This design was run with a modified .lib file in place of the original IHP SG13G2 PDK's. Gate delays, capacitances and power were changed (see the excerpt below), so these are not the results of the original IHP SG13G2. The PDK's .lef, .gds and wire RC files are unchanged.

## config.mk

```make
export PLATFORM = ihp-sg13g2
export DESIGN_NAME = uart_cmd_decoder
export DESIGN_NICKNAME = d
export VERILOG_FILES = /design/src/rtl/uart_cmd_pkg.sv /design/src/rtl/uart_cmd_decoder_rise_edge_det.sv /design/src/rtl/uart_cmd_decoder.sv
export SDC_FILE = /design/constraint.sdc
export NUM_CORES = 1
export LEC_CHECK = 0
export BUFFER_PORTS_ARGS = -buffer_cell sg13g2_buf_2
export CELL_PAD_IN_SITES_DETAIL_PLACEMENT = 1
export CELL_PAD_IN_SITES_GLOBAL_PLACEMENT = 1
export CORE_AREA = 18 18 81 84
export CTS_CLUSTER_SIZE = 4
export DETAILED_ROUTE_END_ITERATION = 8
export DIE_AREA = 0 0 99 102
export GPL_TIMING_DRIVEN = 0
export LIB_FILES = /design/modified/sg13g2_stdcell_typ_1p20V_25C.lib
export MAX_ROUTING_LAYER = Metal4
export PLACE_DENSITY_LB_ADDON = 0.1
export SYNTH_ARGS = -nofsm -noshare
export SYNTH_HDL_FRONTEND = slang
export SYNTH_SLANG_ARGS = --single-unit
```

## constraint.sdc

```tcl
create_clock -name clk -period 1.1 [get_ports clk]
set_input_delay 0.22 -clock clk [delete_from_list [all_inputs] [get_ports clk]]
set_output_delay 0.22 -clock clk [all_outputs]
set_load 0.05 [all_outputs]
```

## src/rtl/uart_cmd_pkg.sv

```systemverilog
// Shared types and default command codes for the UART command decoder.
package uart_cmd_pkg;

    typedef enum logic [1:0] {
        IDLE,
        DECODE,
        ECHO,
        STATUS
    } state_t;

    localparam logic [7:0] CMD_START_DEF     = 8'h64;
    localparam logic [7:0] CMD_CLEAR_DEF     = 8'h72;
    localparam logic [7:0] CMD_MODE_DEF      = 8'h6d;
    localparam logic [7:0] CMD_QUERY_DEF     = 8'h3f;
    localparam logic [7:0] STATUS_ASCII_BASE = 8'h30;

endpackage

```

## src/rtl/uart_cmd_decoder_rise_edge_det.sv

```systemverilog
// Registers a level and emits a one-cycle pulse on its rising edge.
module rise_edge_det (
    input  logic clk,
    input  logic rst,
    input  logic d,
    output logic rise
);

    logic d_q;

    always_ff @(posedge clk or negedge rst) begin
        if (!rst) d_q <= 1'b0;
        else      d_q <= d;
    end

    assign rise = d & ~d_q;

endmodule

```

## src/rtl/uart_cmd_decoder.sv

```systemverilog
// UART command decoder: pops RX bytes, pulses start/clear/err, steps the mode index.
// Echo and status reply exist only when UART_CMD_ECHO_EN is defined.
module uart_cmd_decoder
    import uart_cmd_pkg::*;
#(
    parameter logic [7:0]  CMD_START = CMD_START_DEF,
    parameter logic [7:0]  CMD_CLEAR = CMD_CLEAR_DEF,
    parameter logic [7:0]  CMD_MODE  = CMD_MODE_DEF,
    parameter logic [7:0]  CMD_QUERY = CMD_QUERY_DEF,
    parameter int unsigned NUM_MODES = 2,
    localparam int unsigned MODE_W   = (NUM_MODES > 2) ? $clog2(NUM_MODES) : 1
) (
    input  logic              clk,
    input  logic              rst,
    input  logic              rx_empty,
    input  logic [7:0]        rx_data,
    output logic              rx_pop,
    input  logic              tx_full,
    output logic              tx_push,
    output logic [7:0]        tx_data,
    input  logic              i_btn_mode,
    output logic              o_start,
    output logic              o_clear,
    output logic [MODE_W-1:0] o_mode,
    output logic              o_err
);

    state_t            state;
    logic [7:0]        cmd_q;
    logic              btn_rise;
    logic              adv_cmd;
    logic [MODE_W:0]   mode_sum;
    logic [MODE_W-1:0] mode_next;

    rise_edge_det u_btn_edge (
        .clk  (clk),
        .rst  (rst),
        .d    (i_btn_mode),
        .rise (btn_rise)
    );

    // rst in the gate keeps the pop strobe low throughout reset, even with data waiting.
    assign rx_pop  = rst && (state == IDLE) && !rx_empty;
    assign adv_cmd = (state == DECODE) && (cmd_q == CMD_MODE);

    // Sum of at most two increments stays below 2*NUM_MODES, so one subtraction wraps it.
    always_comb begin
        mode_sum = {1'b0, o_mode} + {{MODE_W{1'b0}}, adv_cmd} + {{MODE_W{1'b0}}, btn_rise};
        if (mode_sum >= (MODE_W+1)'(NUM_MODES))
            mode_sum = mode_sum - (MODE_W+1)'(NUM_MODES);
        mode_next = mode_sum[MODE_W-1:0];
    end

    always_ff @(posedge clk or negedge rst) begin
        if (!rst) begin
            state   <= IDLE;
            cmd_q   <= '0;
            o_mode  <= '0;
            o_start <= 1'b0;
            o_clear <= 1'b0;
            o_err   <= 1'b0;
        end else begin
            o_start <= 1'b0;
            o_clear <= 1'b0;
            o_err   <= 1'b0;
            o_mode  <= mode_next;
            case (state)
                IDLE: begin
                    if (!rx_empty) begin
                        cmd_q   <= rx_data;
                        o_start <= (rx_data == CMD_START);
                        o_clear <= (rx_data == CMD_CLEAR);
                        o_err   <= !(rx_data inside {CMD_START, CMD_CLEAR, CMD_MODE, CMD_QUERY});
                        state   <= DECODE;
                    end
                end
`ifdef UART_CMD_ECHO_EN
                DECODE: state <= ECHO;
                ECHO: begin
                    if (!tx_full) state <= (cmd_q == CMD_QUERY) ? STATUS : IDLE;
                end
                STATUS: begin
                    if (!tx_full) state <= IDLE;
                end
`else
                DECODE: state <= IDLE;
`endif
                default: state <= IDLE;
            endcase
        end
    end

`ifdef UART_CMD_ECHO_EN
    always_comb begin
        tx_push = 1'b0;
        tx_data = '0;
        if (!tx_full) begin
            if (state == ECHO) begin
                tx_push = 1'b1;
                tx_data = cmd_q;
            end else if (state == STATUS) begin
                tx_push = 1'b1;
                tx_data = STATUS_ASCII_BASE + 8'(o_mode);
            end
        end
    end
`else
    logic unused_tx_full;
    assign unused_tx_full = tx_full;
    assign tx_push        = 1'b0;
    assign tx_data        = '0;
`endif

endmodule

```

## ihp-sg13g2_excerpts/config.mk

```make
# Some lines of ihp-sg13g2/config.mk
# The design's config.mk overrides what is set with ?=.
export DONT_USE_CELLS += \
sg13g2_lgcp_1 \
sg13g2_sighold \
sg13g2_slgcp_1 \
sg13g2_dfrbp_2
export CORE_MARGIN ?= 17.5
export PLACE_DENSITY ?= 0.65
export MIN_ROUTING_LAYER    ?= Metal2
export MAX_ROUTING_LAYER    ?= Metal5
```

## ihp-sg13g2_excerpts/tech.lef

```lef
# Some lines of ihp-sg13g2/lef/sg13g2_tech.lef
LAYER Metal2
  TYPE ROUTING ;
  DIRECTION VERTICAL ;
  PITCH 0.48 ;
  WIDTH 0.20 ;
END Metal2
LAYER Metal3
  TYPE ROUTING ;
  DIRECTION HORIZONTAL ;
  PITCH 0.42 ;
  WIDTH 0.20 ;
END Metal3
LAYER Metal4
  TYPE ROUTING ;
  DIRECTION VERTICAL ;
  PITCH 0.48 ;
  WIDTH 0.20 ;
END Metal4
LAYER Metal5
  TYPE ROUTING ;
  DIRECTION HORIZONTAL ;
  PITCH 0.42 ;
  WIDTH 0.20 ;
END Metal5
# Some lines of ihp-sg13g2/lef/sg13g2_stdcell.lef
SITE CoreSite
  CLASS CORE ;
  SIZE 0.48 BY 3.78 ;
END CoreSite
```

## ihp-sg13g2_excerpts/setRC.tcl

```tcl
# Some lines of ihp-sg13g2/setRC.tcl
# Resistance in kohm and capacitance in pF, per um of wire. Final timing uses extracted values instead.
set_layer_rc -layer Metal2 -resistance 2.53519E-03 -capacitance 1.69121E-04
set_layer_rc -layer Metal3 -resistance 1.54329E-03 -capacitance 1.82832E-04
set_layer_rc -layer Metal4 -resistance 6.31424E-04 -capacitance 1.66454E-04
set_layer_rc -layer Metal5 -resistance 6.84051E-04 -capacitance 8.57431E-05
set_wire_rc -signal -resistance 2.07259E-03 -capacitance 1.73072E-04
set_wire_rc -clock -resistance 2.48603E-03 -capacitance 1.44812E-04
```

## ihp-sg13g2_excerpts/modified/cells.lib

```liberty
/* Modified .lib (not the original IHP SG13G2 values) */
/* Excerpt of the modified library that the flow read. It holds, for a selection of cell families,
   the type with the most instances after synthesis (run 1). It also covers part of the worst setup
   path after synthesis (run 1). Some of that path's arcs have their delay table, with only the
   index points near the path's slews and loads. Further tables are examples, with their first few
   index points only. Everything else is left out. */
/* /design/modified/sg13g2_stdcell_typ_1p20V_25C.lib (modified) */
library (sg13g2_stdcell_typ_1p20V_25C) {
  delay_model : table_lookup;
  capacitive_load_unit (1,pf);
  leakage_power_unit : "1pW";
  time_unit : "1ns";
  voltage_unit : "1V";
  nom_voltage : 1.2;
  power_lut_template (POWER_7x7ds1) {
    variable_1 : input_transition_time;
    variable_2 : total_output_net_capacitance;
  }
  lu_table_template (TIMING_DELAY_7x7ds1) {
    variable_1 : input_net_transition;
    variable_2 : total_output_net_capacitance;
  }
  power_lut_template (passive_POWER_7x1ds1) {
    variable_1 : input_transition_time;
  }
  cell (sg13g2_a221oi_1) {
    area : 14.5152;
    cell_leakage_power : 104.185;
    pin (Y) {
      direction : "output";
      function : "!((A1*A2)+(B1*B2)+C1)";
      timing () {
        related_pin : "A1";
        timing_sense : negative_unate;
        timing_type : combinational;
        cell_rise (TIMING_DELAY_7x7ds1) {
          index_1 ("0.0186, 0.0966");
          index_2 ("0.001, 0.0234");
          values ( \
            "0.198629, 0.571671", \
            "0.251355, 0.628308" \
          );
        }
      }
    }
    pin (A1) {
      direction : "input";
      capacitance : 0.00261056;
      rise_capacitance : 0.0025883;
      fall_capacitance : 0.00263283;
    }
    pin (A2) {
      direction : "input";
      capacitance : 0.00264217;
      rise_capacitance : 0.00268467;
      fall_capacitance : 0.00259969;
    }
    pin (B1) {
      direction : "input";
      capacitance : 0.00257359;
      rise_capacitance : 0.00256626;
      fall_capacitance : 0.00258091;
    }
    pin (B2) {
      direction : "input";
      capacitance : 0.00265812;
      rise_capacitance : 0.00271502;
      fall_capacitance : 0.00260123;
    }
    pin (C1) {
      direction : "input";
      capacitance : 0.00251319;
      rise_capacitance : 0.00258137;
      fall_capacitance : 0.00244502;
    }
  }
  cell (sg13g2_and2_1) {
    area : 9.072;
    pin (X) {
      direction : "output";
      function : "(A*B)";
      timing () {
        related_pin : "B";
        timing_sense : positive_unate;
        timing_type : combinational;
        cell_rise (TIMING_DELAY_7x7ds1) {
          index_1 ("0.0186, 0.0966, 0.174");
          index_2 ("0.039, 0.0648");
          values ( \
            "0.309772, 0.430803", \
            "0.363451, 0.484531", \
            "0.401194, 0.522496" \
          );
        }
      }
    }
    pin (A) {
      direction : "input";
      capacitance : 0.0030765;
      rise_capacitance : 0.00307869;
      fall_capacitance : 0.0030743;
    }
    pin (B) {
      direction : "input";
      capacitance : 0.00306871;
      rise_capacitance : 0.00313329;
      fall_capacitance : 0.00300412;
    }
  }
  cell (sg13g2_and4_1) {
    area : 14.5152;
    cell_leakage_power : 66.84;
    pin (X) {
      direction : "output";
      function : "(A*B*C*D)";
    }
    pin (A) {
      direction : "input";
      capacitance : 0.00286742;
      rise_capacitance : 0.00285124;
      fall_capacitance : 0.0028836;
    }
    pin (B) {
      direction : "input";
      capacitance : 0.00301991;
      rise_capacitance : 0.00306161;
      fall_capacitance : 0.00297819;
    }
    pin (C) {
      direction : "input";
      capacitance : 0.00301434;
      rise_capacitance : 0.00306731;
      fall_capacitance : 0.00296137;
    }
    pin (D) {
      direction : "input";
      capacitance : 0.00302397;
      rise_capacitance : 0.00308837;
      fall_capacitance : 0.00295956;
    }
  }
  cell (sg13g2_buf_1) {
    area : 7.2576;
    cell_leakage_power : 55.1585;
    pin (X) {
      direction : "output";
      function : "A";
      internal_power () {
        related_pin : "A";
        rise_power (POWER_7x7ds1) {
          index_1 ("0.0186, 0.0966, 0.174");
          index_2 ("0.001, 0.0234");
          values ( \
            "0.0093145, 0.0099828", \
            "0.00887217, 0.00941995", \
            "0.0089341, 0.00933594" \
          );
        }
      }
    }
    pin (A) {
      direction : "input";
      capacitance : 0.00271607;
      rise_capacitance : 0.00275128;
      fall_capacitance : 0.00268086;
    }
  }
  cell (sg13g2_buf_8) {
    area : 23.5872;
    pin (X) {
      direction : "output";
      function : "A";
      timing () {
        related_pin : "A";
        timing_sense : positive_unate;
        timing_type : combinational;
        cell_rise (TIMING_DELAY_7x7ds1) {
          index_1 ("0.0186, 0.0966, 0.174");
          index_2 ("0.001, 0.1872, 0.312");
          values ( \
            "0.0988906, 0.227818, 0.305463", \
            "0.165811, 0.29682, 0.374201", \
            "0.209349, 0.343833, 0.421048" \
          );
        }
      }
    }
    pin (A) {
      direction : "input";
      capacitance : 0.0102789;
      rise_capacitance : 0.0104506;
      fall_capacitance : 0.0101073;
    }
  }
  cell (sg13g2_dfrbpq_1) {
    area : 48.9888;
    cell_leakage_power : 403.308;
    pin (Q) {
      direction : "output";
      function : "IQ";
      timing () {
        related_pin : "CLK";
        timing_sense : non_unate;
        timing_type : rising_edge;
        cell_fall (TIMING_DELAY_7x7ds1) {
          index_1 ("0.0186, 0.0966");
          index_2 ("0.001, 0.0234");
          values ( \
            "0.197485, 0.267671", \
            "0.245624, 0.315972" \
          );
        }
      }
    }
    pin (CLK) {
      direction : "input";
      capacitance : 0.00310204;
      rise_capacitance : 0.00332567;
      fall_capacitance : 0.00284114;
      internal_power () {
        rise_power (passive_POWER_7x1ds1) {
          index_1 ("0.0186, 0.0966");
          values ( \
            "0.0154655, 0.0149247" \
          );
        }
      }
    }
    pin (D) {
      direction : "input";
      capacitance : 0.00158997;
      rise_capacitance : 0.00157867;
      fall_capacitance : 0.00160129;
    }
    pin (RESET_B) {
      direction : "input";
      capacitance : 0.00569706;
      rise_capacitance : 0.00570818;
      fall_capacitance : 0.00568779;
    }
    ff (IQ,IQN) {
      clear : "RESET_B'";
      clocked_on : "CLK";
      next_state : "D";
    }
  }
  cell (sg13g2_inv_4) {
    area : 10.8864;
    cell_leakage_power : 158.691;
    pin (Y) {
      direction : "output";
      function : "!(A)";
      timing () {
        related_pin : "A";
        timing_sense : negative_unate;
        timing_type : combinational;
        cell_rise (TIMING_DELAY_7x7ds1) {
          index_1 ("0.0186, 0.0966, 0.174");
          index_2 ("0.001, 0.0936, 0.156");
          values ( \
            "0.0248979, 0.12577, 0.190446", \
            "0.0462883, 0.188968, 0.256146", \
            "0.0565766, 0.238907, 0.314159" \
          );
        }
      }
    }
    pin (A) {
      direction : "input";
      capacitance : 0.0127921;
      rise_capacitance : 0.0130214;
      fall_capacitance : 0.0125626;
    }
  }
  cell (sg13g2_mux2_1) {
    area : 18.144;
    cell_leakage_power : 147.803;
    pin (X) {
      direction : "output";
      function : "(!S*A0)+(S*A1)";
      timing () {
        related_pin : "A0";
        timing_sense : positive_unate;
        timing_type : combinational;
        cell_rise (TIMING_DELAY_7x7ds1) {
          index_1 ("0.0186, 0.0966, 0.174");
          index_2 ("0.001, 0.0234");
          values ( \
            "0.122087, 0.231219", \
            "0.176967, 0.286613", \
            "0.214313, 0.325339" \
          );
        }
      }
      internal_power () {
        related_pin : "S";
        rise_power (POWER_7x7ds1) {
          index_1 ("0.0186, 0.0966");
          index_2 ("0.001, 0.0234, 0.039");
          values ( \
            "0.00925831, 0.00964652, 0.00967457", \
            "0.00916514, 0.00953366, 0.00959323" \
          );
        }
      }
    }
    pin (A0) {
      direction : "input";
      capacitance : 0.00316983;
      rise_capacitance : 0.00321823;
      fall_capacitance : 0.00312141;
    }
    pin (A1) {
      direction : "input";
      capacitance : 0.00328846;
      rise_capacitance : 0.00333667;
      fall_capacitance : 0.00324024;
    }
    pin (S) {
      direction : "input";
      capacitance : 0.00575735;
      rise_capacitance : 0.00581011;
      fall_capacitance : 0.00570459;
    }
  }
  cell (sg13g2_nand2b_1) {
    area : 9.072;
    cell_leakage_power : 82.3155;
    pin (Y) {
      direction : "output";
      function : "!(!A_N*B)";
      timing () {
        related_pin : "A_N";
        timing_sense : positive_unate;
        timing_type : combinational;
        cell_rise (TIMING_DELAY_7x7ds1) {
          index_1 ("0.0186, 0.0966");
          index_2 ("0.001, 0.0234");
          values ( \
            "0.0937618, 0.211613", \
            "0.153794, 0.272673" \
          );
        }
      }
    }
    pin (A_N) {
      direction : "input";
      capacitance : 0.00248882;
      rise_capacitance : 0.00252203;
      fall_capacitance : 0.00245561;
    }
    pin (B) {
      direction : "input";
      capacitance : 0.00335816;
      rise_capacitance : 0.00348952;
      fall_capacitance : 0.00322681;
    }
  }
  cell (sg13g2_nor2_1) {
    area : 7.2576;
    cell_leakage_power : 60.5342;
    pin (Y) {
      direction : "output";
      function : "!(A+B)";
      timing () {
        related_pin : "A";
        timing_sense : negative_unate;
        timing_type : combinational;
        cell_rise (TIMING_DELAY_7x7ds1) {
          index_1 ("0.0186, 0.0966, 0.174");
          index_2 ("0.001, 0.0234, 0.039");
          values ( \
            "0.0453037, 0.18675, 0.283712", \
            "0.0708594, 0.220363, 0.317651", \
            "0.0847454, 0.249692, 0.34822" \
          );
        }
      }
    }
    pin (A) {
      direction : "input";
      capacitance : 0.00270621;
      rise_capacitance : 0.00268084;
      fall_capacitance : 0.00273157;
    }
    pin (B) {
      direction : "input";
      capacitance : 0.00259796;
      rise_capacitance : 0.00266357;
      fall_capacitance : 0.00253235;
    }
  }
  cell (sg13g2_or2_2) {
    area : 10.8864;
    cell_leakage_power : 112.64;
    pin (X) {
      direction : "output";
      function : "(A+B)";
      timing () {
        related_pin : "A";
        timing_sense : positive_unate;
        timing_type : combinational;
        cell_fall (TIMING_DELAY_7x7ds1) {
          index_1 ("0.0186, 0.0966, 0.174");
          index_2 ("0.001, 0.0468, 0.078");
          values ( \
            "0.132626, 0.21892, 0.260269", \
            "0.166348, 0.253216, 0.294938", \
            "0.192402, 0.280457, 0.322339" \
          );
        }
      }
    }
    pin (A) {
      direction : "input";
      capacitance : 0.00230872;
      rise_capacitance : 0.00229771;
      fall_capacitance : 0.00231975;
    }
    pin (B) {
      direction : "input";
      capacitance : 0.00214661;
      rise_capacitance : 0.00219587;
      fall_capacitance : 0.00209735;
    }
  }
  cell (sg13g2_tielo) {
    area : 7.2576;
    cell_leakage_power : 49.1708;
    pin (L_LO) {
      direction : "output";
      function : "0";
    }
  }
  cell (sg13g2_xnor2_1) {
    area : 14.5152;
    cell_leakage_power : 81.8021;
    pin (Y) {
      direction : "output";
      function : "!(A^B)";
      timing () {
        related_pin : "A";
        timing_sense : non_unate;
        timing_type : combinational;
        cell_rise (TIMING_DELAY_7x7ds1) {
          index_1 ("0.0186, 0.0966, 0.174");
          index_2 ("0.001, 0.0234, 0.039");
          values ( \
            "0.0935613, 0.320634, 0.475317", \
            "0.140933, 0.375963, 0.531272", \
            "0.170361, 0.423751, 0.580402" \
          );
        }
      }
    }
    pin (A) {
      direction : "input";
      capacitance : 0.00708346;
      rise_capacitance : 0.00712527;
      fall_capacitance : 0.00704164;
    }
    pin (B) {
      direction : "input";
      capacitance : 0.00641127;
      rise_capacitance : 0.00643811;
      fall_capacitance : 0.00638443;
    }
  }
}
```

(results with the modified .lib)
# ---- The excerpt's cells in the synthesized netlist (run 1)
# lib_cell count total_area_um2
set synth_cells_by_type {}
lappend synth_cells_by_type {dfrbpq_1 14 685.8}
lappend synth_cells_by_type {mux2_1 9 163.3}
lappend synth_cells_by_type {buf_1 9 65.3}
lappend synth_cells_by_type {and4_1 3 43.5}
lappend synth_cells_by_type {nand2b_1 3 27.2}
lappend synth_cells_by_type {xnor2_1 2 29.0}
lappend synth_cells_by_type {nor2_1 2 14.5}
lappend synth_cells_by_type {buf_8 1 23.6}
lappend synth_cells_by_type {a221oi_1 1 14.5}
lappend synth_cells_by_type {inv_4 1 10.9}
lappend synth_cells_by_type {or2_2 1 10.9}
lappend synth_cells_by_type {and2_1 1 9.1}
lappend synth_cells_by_type {tielo 1 7.3}
lappend synth_cells_by_type {{other types (8)} 8 90.7}
lappend synth_cells_by_type {{all cells} 56 1195.7}

# ---- Cell delays on the worst setup path before layout (run 1)
# Ideal clock, no wire load.
dict set report synth_path_start {
  path_type {register -> output}
  launch_clk_at_ns 0.0000
}
# lib_cell pins edges input_slew_ns fanout load_pF arc_delay_ns out_arrival_ns
set synth_arcs {}
lappend synth_arcs {dfrbpq_1 {CLK to Q} {rise to fall} 0.0000 2 0.0056 0.2002 0.2002}
lappend synth_arcs {or2_2 {A to X} {fall to fall} 0.0352 2 0.0150 0.1662 0.3665}
lappend synth_arcs {inv_4 {A to Y} {fall to rise} 0.0560 3 0.0221 0.0627 0.4292}
lappend synth_arcs {buf_8 {A to X} {rise to rise} 0.0540 10 0.0457 0.1604 0.5896}
lappend synth_arcs {and2_1 {B to X} {rise to rise} 0.0662 1 0.0500 0.3941 0.9838}
dict set report synth_path_end {
  arrival_time_ns 0.9838
  required_ns 0.8800
  setup_slack_ns -0.1038
}

(results with the modified .lib)
==> metrics.csv, run 1 <==
stage,metric,value,unit
power,Lkg Pwr,124.3,nW
cts,htree depth,1,
cells_and_area,most frequent cells in the layout,"buf_2, buf_1, dfrbpq_1, mux2_1, tielo",
cts,Sink Count,14,
grt,layer with the highest usage,Metal2,
place,Placer Congestion,0.5787,
place,placed insts,83,
grt,GR Util Metal4,0,%
cts,CTS Buffer Depth,2,
yosys,post-synth top area share,57.36,%
yosys,Syn Inst Count,56,
critical_path,Max stage delay on crit path,0.28,ns
sta,max-fanout violation count,0,
grt,total global-route track usage,4.651,%
cells_and_area,# nets final,106,
routing,Detail Route Antenna Nets,0,
hold_path,Hold Path Origin,rx_data[2],
sta,Final WS setup,-0.4980,ns
cts,Worst-Skew Late Latency,0.35,ns
routing,Iter 0 DRT Violations,22,
grt,Metal3 Use GR,5.165,%
critical_path,Crit Reg-Reg Endpoint,cmd_q[1],
critical_path,CP Max Fanout,2,
sta,Worst Tran Pin Value,0.4116,ns
routing,wire per inst,23.96,µm
critical_path,reg2reg path depth,6,
sta,fin crit period,1.598,ns
grt,largest net degree at the start of global routing,9,
power,PwrDens,961.9,nW/µm²
cells_and_area,synthesis-to-layout area growth,39.61,%
yosys,largest cells by area after synthesis,"dfrbpq_1, mux2_1, buf_1, and4_1, xnor2_1",
cells_and_area,"most common cell after layout, fill and taps aside",buf_2,
critical_path,Worst setup SP type,flop,
critical_path,crit path DAT,1.38,ns
yosys,proportion of synthesized area in mux cells,15.33,%
floorplanning,Rows,17,
place,DP Area,1444,µm²
hold_path,Tightest Hold Check Type,input pin to flop,
hold_path,worst hold path endpoint,o_start,
yosys,post-synth top area cell,dfrbpq_1,
floorplanning,die area,10100,µm²
cts,total CTS buffers,3,
routing,Routed WL,2180,µm
sta,fmax,625.8,MHz
yosys,synth unique cells,21,
cts,clk slew on worst S/H paths,0.14,ns
critical_path,Worst EP required,0.88,ns
hold_path,hold depth,2,
critical_path,Crit Path Category,flop to output pin,
critical_path,Slowest cell on crit path,dfrbpq_1,
routing,TritonRoute pass-1 iters,4,
power,Peak VDD IR,5.898,mV
sta,Max-slew headroom,83.59,%
floorplanning,Ports,27,
yosys,Yosys reg bits,14,
floorplanning,Well Taps,0,
critical_path,CP endpoint kind,output pin,
yosys,sequential area share after synthesis,57.36,%
cells_and_area,share of layout cells above drive strength 1,36.26,%
cells_and_area,fin area,1669,µm²
grt,global-route wire length before repair,3535,µm
cells_and_area,Post-Layout Cell Count,91,
grt,routing usage on Metal2,8.651,%
cts,TritonCTS clock tree,built,
floorplanning,Initial Utilization,29.82,%
sta,RSZ-0062 raised after global routing,yes,
floorplanning,chip height,102,µm
power,Tot Pwr,1.606,mW
sta,clock skew,0.001340,ns
yosys,Compound-Gate Fraction of Synth Area,1.214,%
yosys,XOR/XNOR Fraction of Synth Area,2.428,%
sta,max-slew violation count,0,
yosys,Synth Area per Inst,21.35,µm²
grt,initial antenna violation count,0,
routing,Remaining DRCs,0,
critical_path,worst-path cell chain,"or2_2, inv_8, buf_16, and2_2, buf_8",
yosys,simple-gate share of the synthesized area,14.26,%
cells_and_area,ant diodes,0,
critical_path,flop-to-flop setup slack,-0.31,ns
sta,period utilisation layout,145.3,%
place,I/O Buffers,16,
cts,Root Driver,buf_2,
run,Max Cap Viol,0,
cells_and_area,FILL cells,270,
floorplanning,Core ar.,4010,µm²
grt,number of global-route vias before repair,533,
yosys,largest family of logic cells by synthesized area,multiplexers,
sta,"Setup violations, final",12,
grt,gr ovfl total,0,
sta,Final Hold Fails,0,
routing,Vias,433,
critical_path,RR Startpoint,state[0],
place,DP HPWL,1794,µm
cells_and_area,Layout Utilization,41.63,%
critical_path,Top delay family on crit path,buffers and inverters,
yosys,Yosys warning total,1,
floorplanning,Die X,99,µm
yosys,synthesized area,1196,µm²
outcome,failing checks,setup timing,
place,pre-CTS WS,-0.8607,ns
critical_path,Crit path buffers/inverters,3,
outcome,status,finished with violations,
routing,vias per std cell,4.758,
-- logic make-up after synthesis --
group / Yosys count
AO/OA/AOI/OAI: 1
XOR/XNOR: 2
buffers and inverters: 12
flip-flops: 14
multiplexers: 10
other: 1
AND/OR/NAND/NOR: 16
-- cell usage after synthesis --
| cell type | n |
|---|---|
| a221oi_1 | 1 |
| and2_2 | 1 |
| or2_2 | 1 |
| and2_1 | 1 |
| nor2b_1 | 1 |
| and4_1 | 3 |
| nor2b_2 | 1 |
| dfrbpq_1 | 14 |
| nand2b_1 | 3 |
| nor4_1 | 1 |
| mux2_1 | 9 |
| tielo | 1 |
| nor2_1 | 2 |
| nand3_1 | 1 |
| buf_8 | 1 |
| and3_1 | 1 |
| mux2_2 | 1 |
| inv_4 | 1 |
| inv_1 | 1 |
| xnor2_1 | 2 |
| buf_1 | 9 |
-- cell type report --
type                    count  area (µm²)  share of cell area [%]
clock buffers               3       27.22                   1.630
plain buffers               9       65.32                   3.913
multi-input cells          29       410.1                   24.57
tie cells                   9       65.32                   3.913
inverters                   2       23.59                   1.413
repair buffers             25       386.5                   23.15
flip-flops and latches     14       691.3                   41.41
-- where the power goes --
part           internal, mW  switching (mW)
Combinational         0.198           0.130
Sequential             1.05          0.0283
Clock                0.0892           0.108
-- layer usage --
layer	up-vias	routed length, µm
Metal3	2	942
Metal2	177	1235
Metal5	-	0
Metal1	254	-
Metal4	0	2
-- state kept, by name (all words and copies together) (netlist names) --
signal,count
state,1
o_clear,1
o_mode,1
u_btn_edge.d_q,1
o_start,1
cmd_q,8
o_err,1
-- repair_timing --
action                     4_1_cts  5_1_grt
setup endpoints to repair       13       16
hold buffers                     1        0
hold endpoints to repair         1        0
gates cloned                     0        0
gates resized for setup         16       10
setup buffers                    4        2
pin swaps                        2        3
-- stage by stage --
stage | setup TNS, ns | hold WS, ns
floorplan | -0.02263 | 0.2613
global placement | -1.084 | 0.3790
detailed placement | -4.952 | 0.3829
CTS | -4.014 | 0.1671
global route | -3.675 | 0.1501
finish | -3.003 | 0.1805
-- worst max path at each step --
stage / start / cells after the start / endpoint / slack [ns]
3_5_place_dp: rx_empty / 7 / rx_pop / -0.86
2_1_floorplan: state[0] / 4 / rx_pop / -0.02
5_1_grt: state[0] / 5 / rx_pop / -0.58
3_3_place_gp: rst / 3 / rx_pop / -0.34
6_report: state[0] / 5 / rx_pop / -0.50
4_1_cts: state[0] / 5 / rx_pop / -0.51
(Power assumes the default switching activity.)
==> run 2, diff against run 1 <==
--- a/config.mk
+++ b/config.mk
@@ -5,13 +5,13 @@
 export SDC_FILE = /design/constraint.sdc
 export NUM_CORES = 1
 export LEC_CHECK = 0
+export ABC_AREA = 1
 export BUFFER_PORTS_ARGS = -buffer_cell sg13g2_buf_2
 export CELL_PAD_IN_SITES_DETAIL_PLACEMENT = 1
 export CELL_PAD_IN_SITES_GLOBAL_PLACEMENT = 1
-export CORE_AREA = 18 18 81 84
+export CORE_UTILIZATION = 34
 export CTS_CLUSTER_SIZE = 4
 export DETAILED_ROUTE_END_ITERATION = 8
-export DIE_AREA = 0 0 99 102
 export GPL_TIMING_DRIVEN = 0
 export LIB_FILES = /design/modified/sg13g2_stdcell_typ_1p20V_25C.lib
 export MAX_ROUTING_LAYER = Metal4
(results with the modified .lib)
==> metrics.csv, run 2 <==
stage,metric,value,unit,change
outcome,status,finished with violations,,
outcome,failing checks,setup timing,,
sta,Worst Tran Pin Value,0.3510,ns,-0.06052 ns
cts,CTS Buffer Depth,2,,unchanged
sta,RSZ-0062 raised after global routing,yes,,
cts,Sink Count,14,,unchanged
cells_and_area,most frequent cells in the layout,"buf_1, buf_2, nor2_1, inv_1, dfrbpq_1",,
cells_and_area,Post-Layout Cell Count,133,,+46%
grt,initial antenna violation count,0,,unchanged
hold_path,Tightest Hold Check Type,input pin to flop,,
cells_and_area,number of flip-flops in the largest register,8,,unchanged
yosys,post-synth top area share,51.85,%,-5.5 points
floorplanning,die area,9481,µm²,-6.1%
grt,total global-route track usage,5.553,%,+0.90 points
routing,Remaining DRCs,0,,unchanged
floorplanning,chip height,97.37,µm,-4.5%
cells_and_area,multi-input logic area,486.3,µm²,+19%
critical_path,flop-to-flop setup slack,-0.13,ns,+0.18 ns
sta,Final Hold Fails,0,,unchanged
routing,TritonRoute pass-1 iters,2,,-2
cells_and_area,ant diodes,0,,unchanged
grt,global-route wire length before repair,4096,µm,+16%
yosys,most frequent cell after synthesis,nor2_1,,
critical_path,CP Max Fanout,3,,+1
sta,period utilisation layout,115.9,%,-29 points
critical_path,Worst setup SP type,flop,,
yosys,largest cells by area after synthesis,"dfrbpq_1, nor2_1, inv_1, nor3_1, nor2b_1",,
place,Placer Congestion,0.6265,,+8.3%
cells_and_area,"most common cell after layout, fill and taps aside",buf_1,,
cts,htree depth,1,,unchanged
yosys,Yosys warning total,1,,unchanged
cts,Root Driver,buf_2,,
run,Max Cap Viol,0,,unchanged
critical_path,RR Startpoint,state[0],,
cells_and_area,Largest Register,cmd_q,,
critical_path,Worst EP required,0.88,ns,about the same
grt,gr ovfl total,0,,unchanged
floorplanning,Well Taps,0,,unchanged
critical_path,Crit Path Category,flop to output pin,,
sta,max-slew violation count,0,,unchanged
yosys,Post-synth top cells,"nor2_1, inv_1, dfrbpq_1",,
hold_path,hold depth,3,,+1
cts,TritonCTS clock tree,built,,
routing,Routed WL,2545,µm,+17%
routing,vias per std cell,4.624,,-2.8%
floorplanning,Initial Utilization,35.32,%,+5.5 points
sta,max-fanout violation count,0,,unchanged
floorplanning,Rows,16,,-1
yosys,Yosys reg bits,14,,unchanged
routing,Iter 0 DRT Violations,23,,+4.5%
critical_path,crit path DAT,1.05,ns,-0.33 ns
sta,clock skew,0.006325,ns,+0.004985 ns
yosys,Syn Inst Count,91,,+63%
cts,total CTS buffers,3,,unchanged
grt,number of global-route vias before repair,669,,+26%
cells_and_area,share of layout cells above drive strength 1,32.33,%,-3.9 points
power,Lkg Pwr,95.79,nW,-23%
cells_and_area,FF+latch area,693.1,µm²,+0.26%
floorplanning,Core ar.,3745,µm²,-6.6%
place,DP HPWL,1987,µm,+11%
routing,Detail Route Antenna Nets,0,,unchanged
routing,Vias,615,,+42%
critical_path,Crit Reg-Reg Endpoint,cmd_q[5],,
routing,wire per inst,19.14,µm,-20%
sta,Final WS setup,-0.1744,ns,+0.3236 ns
sta,fmax,784.7,MHz,+25%
grt,largest net degree at the start of global routing,9,,unchanged
power,Peak VDD IR,7.683,mV,+30%
yosys,synthesized area,1323,µm²,+11%
yosys,synth unique cells,15,,-29%
yosys,sequential area share after synthesis,51.85,%,-5.5 points
floorplanning,Die X,97.37,µm,-1.6%
cts,Worst-Skew Late Latency,0.33,ns,-0.02 ns
yosys,Synth Area per Inst,14.54,µm²,-32%
place,pre-CTS WS,-0.4505,ns,+0.4102 ns
cts,clk slew on worst S/H paths,0.14,ns,about the same
sta,"Setup violations, final",10,,-2
hold_path,worst hold path endpoint,cmd_q[4],,
critical_path,CP endpoint kind,output pin,,
place,placed insts,118,,+42%
place,I/O Buffers,16,,unchanged
sta,setup TNS,-1.083,ns,+1.920 ns
floorplanning,Ports,27,,unchanged
critical_path,CP startpoint,state[0],,
power,Tot Pwr,1.495,mW,-6.9%
yosys,Most used DFF post-synth,dfrbpq_1,,
cells_and_area,synthesis-to-layout area growth,37.86,%,
yosys,post-synth top area cell,dfrbpq_1,,
cells_and_area,# nets final,148,,+40%
cells_and_area,FILL cells,273,,+1.1%
sta,Max-slew headroom,86.00,%,+2.4 points
sta,fin crit period,1.274,ns,-0.3236 ns
hold_path,Hold Path Origin,rx_data[4],,
power,PwrDens,819.9,nW/µm²,-15%
critical_path,reg2reg path depth,6,,unchanged
[run 2: changes by cell type in the layout (fill, tap and decap cells not counted), sizes merged, moves of 3 or more]
cell	delta
a21oi	+6
nand2	+5
inv	+14
mux2	-8
and4	-3
buf	+7
nor3	+9
nor2	+16
nor2b	+6
[run 2: what timing repair did]
action                     CTS  global route
setup buffers                6             5
hold buffers                 0             1
pin swaps                    1             3
hold endpoints to repair     0             1
setup endpoints to repair    7            16
gates resized for setup     10            20
[run 2: final cells by class]
type	instances	share of cell area (%)
sequential	14	38.01
multi-input combinational	50	26.67
timing repair buffer	31	20.40
inverter	16	4.975
buffer	10	4.876
tie	9	3.582
clock buffer	3	1.493
[run 2: worst max-delay path by stage]
stage          depth (start not counted)       end
5_1_grt                                4    rx_pop
4_1_cts                                4    rx_pop
2_1_floorplan                          3    rx_pop
6_report                               4    rx_pop
3_5_place_dp                           5  cmd_q[3]
3_3_place_gp                           5    rx_pop
[run 2: layer usage]
layer   wire [µm]  GRT usage (%)  part of all wire, %
Metal2       1473          11.06                   58
Metal4          0              0                    0
Metal3       1071          5.584                   42
Metal5          0              -                    0
[run 2: logic make-up (layout without fill, tap and decap cells)]
logic type,after synthesis,after routing,share of synthesized area [%]
AOI/OAI and AO/OA,6,6,5.350
buffers and inverters,26,60,13.31
DFF,14,14,51.85
muxes,2,2,3.018
other,1,9,0.5487
and+or+nand+nor,42,42,25.93
[run 2: where the power goes]
group,switching (mW),internal (mW)
clock network,0.0964,0.0889
registers,0.0211,1.02
logic,0.123,0.144
[run 2: critical path, cell delays in order, from the launching register on]
cell and delay (ns):
dfrbpq_2 0.29, nor2_2 0.10, inv_2 0.07, nor2b_2 0.08, buf_8 0.18
[run 2: stage by stage]
| step | hold WS (ns) | utilization, % | cell area, µm² |
|---|---|---|---|
| 6_report | 0.2094 | 48.69 | 1823 |
| 5_1_grt | 0.1858 | 48.69 | 1823 |
| 4_1_cts | 0.02350 | 44.62 | 1671 |
| 3_5_place_dp | 0.3888 | 41.33 | 1548 |
| 3_3_place_gp | 0.3823 | 40.75 | 1526 |
| 2_1_floorplan | 0.2613 | - | 1381 |
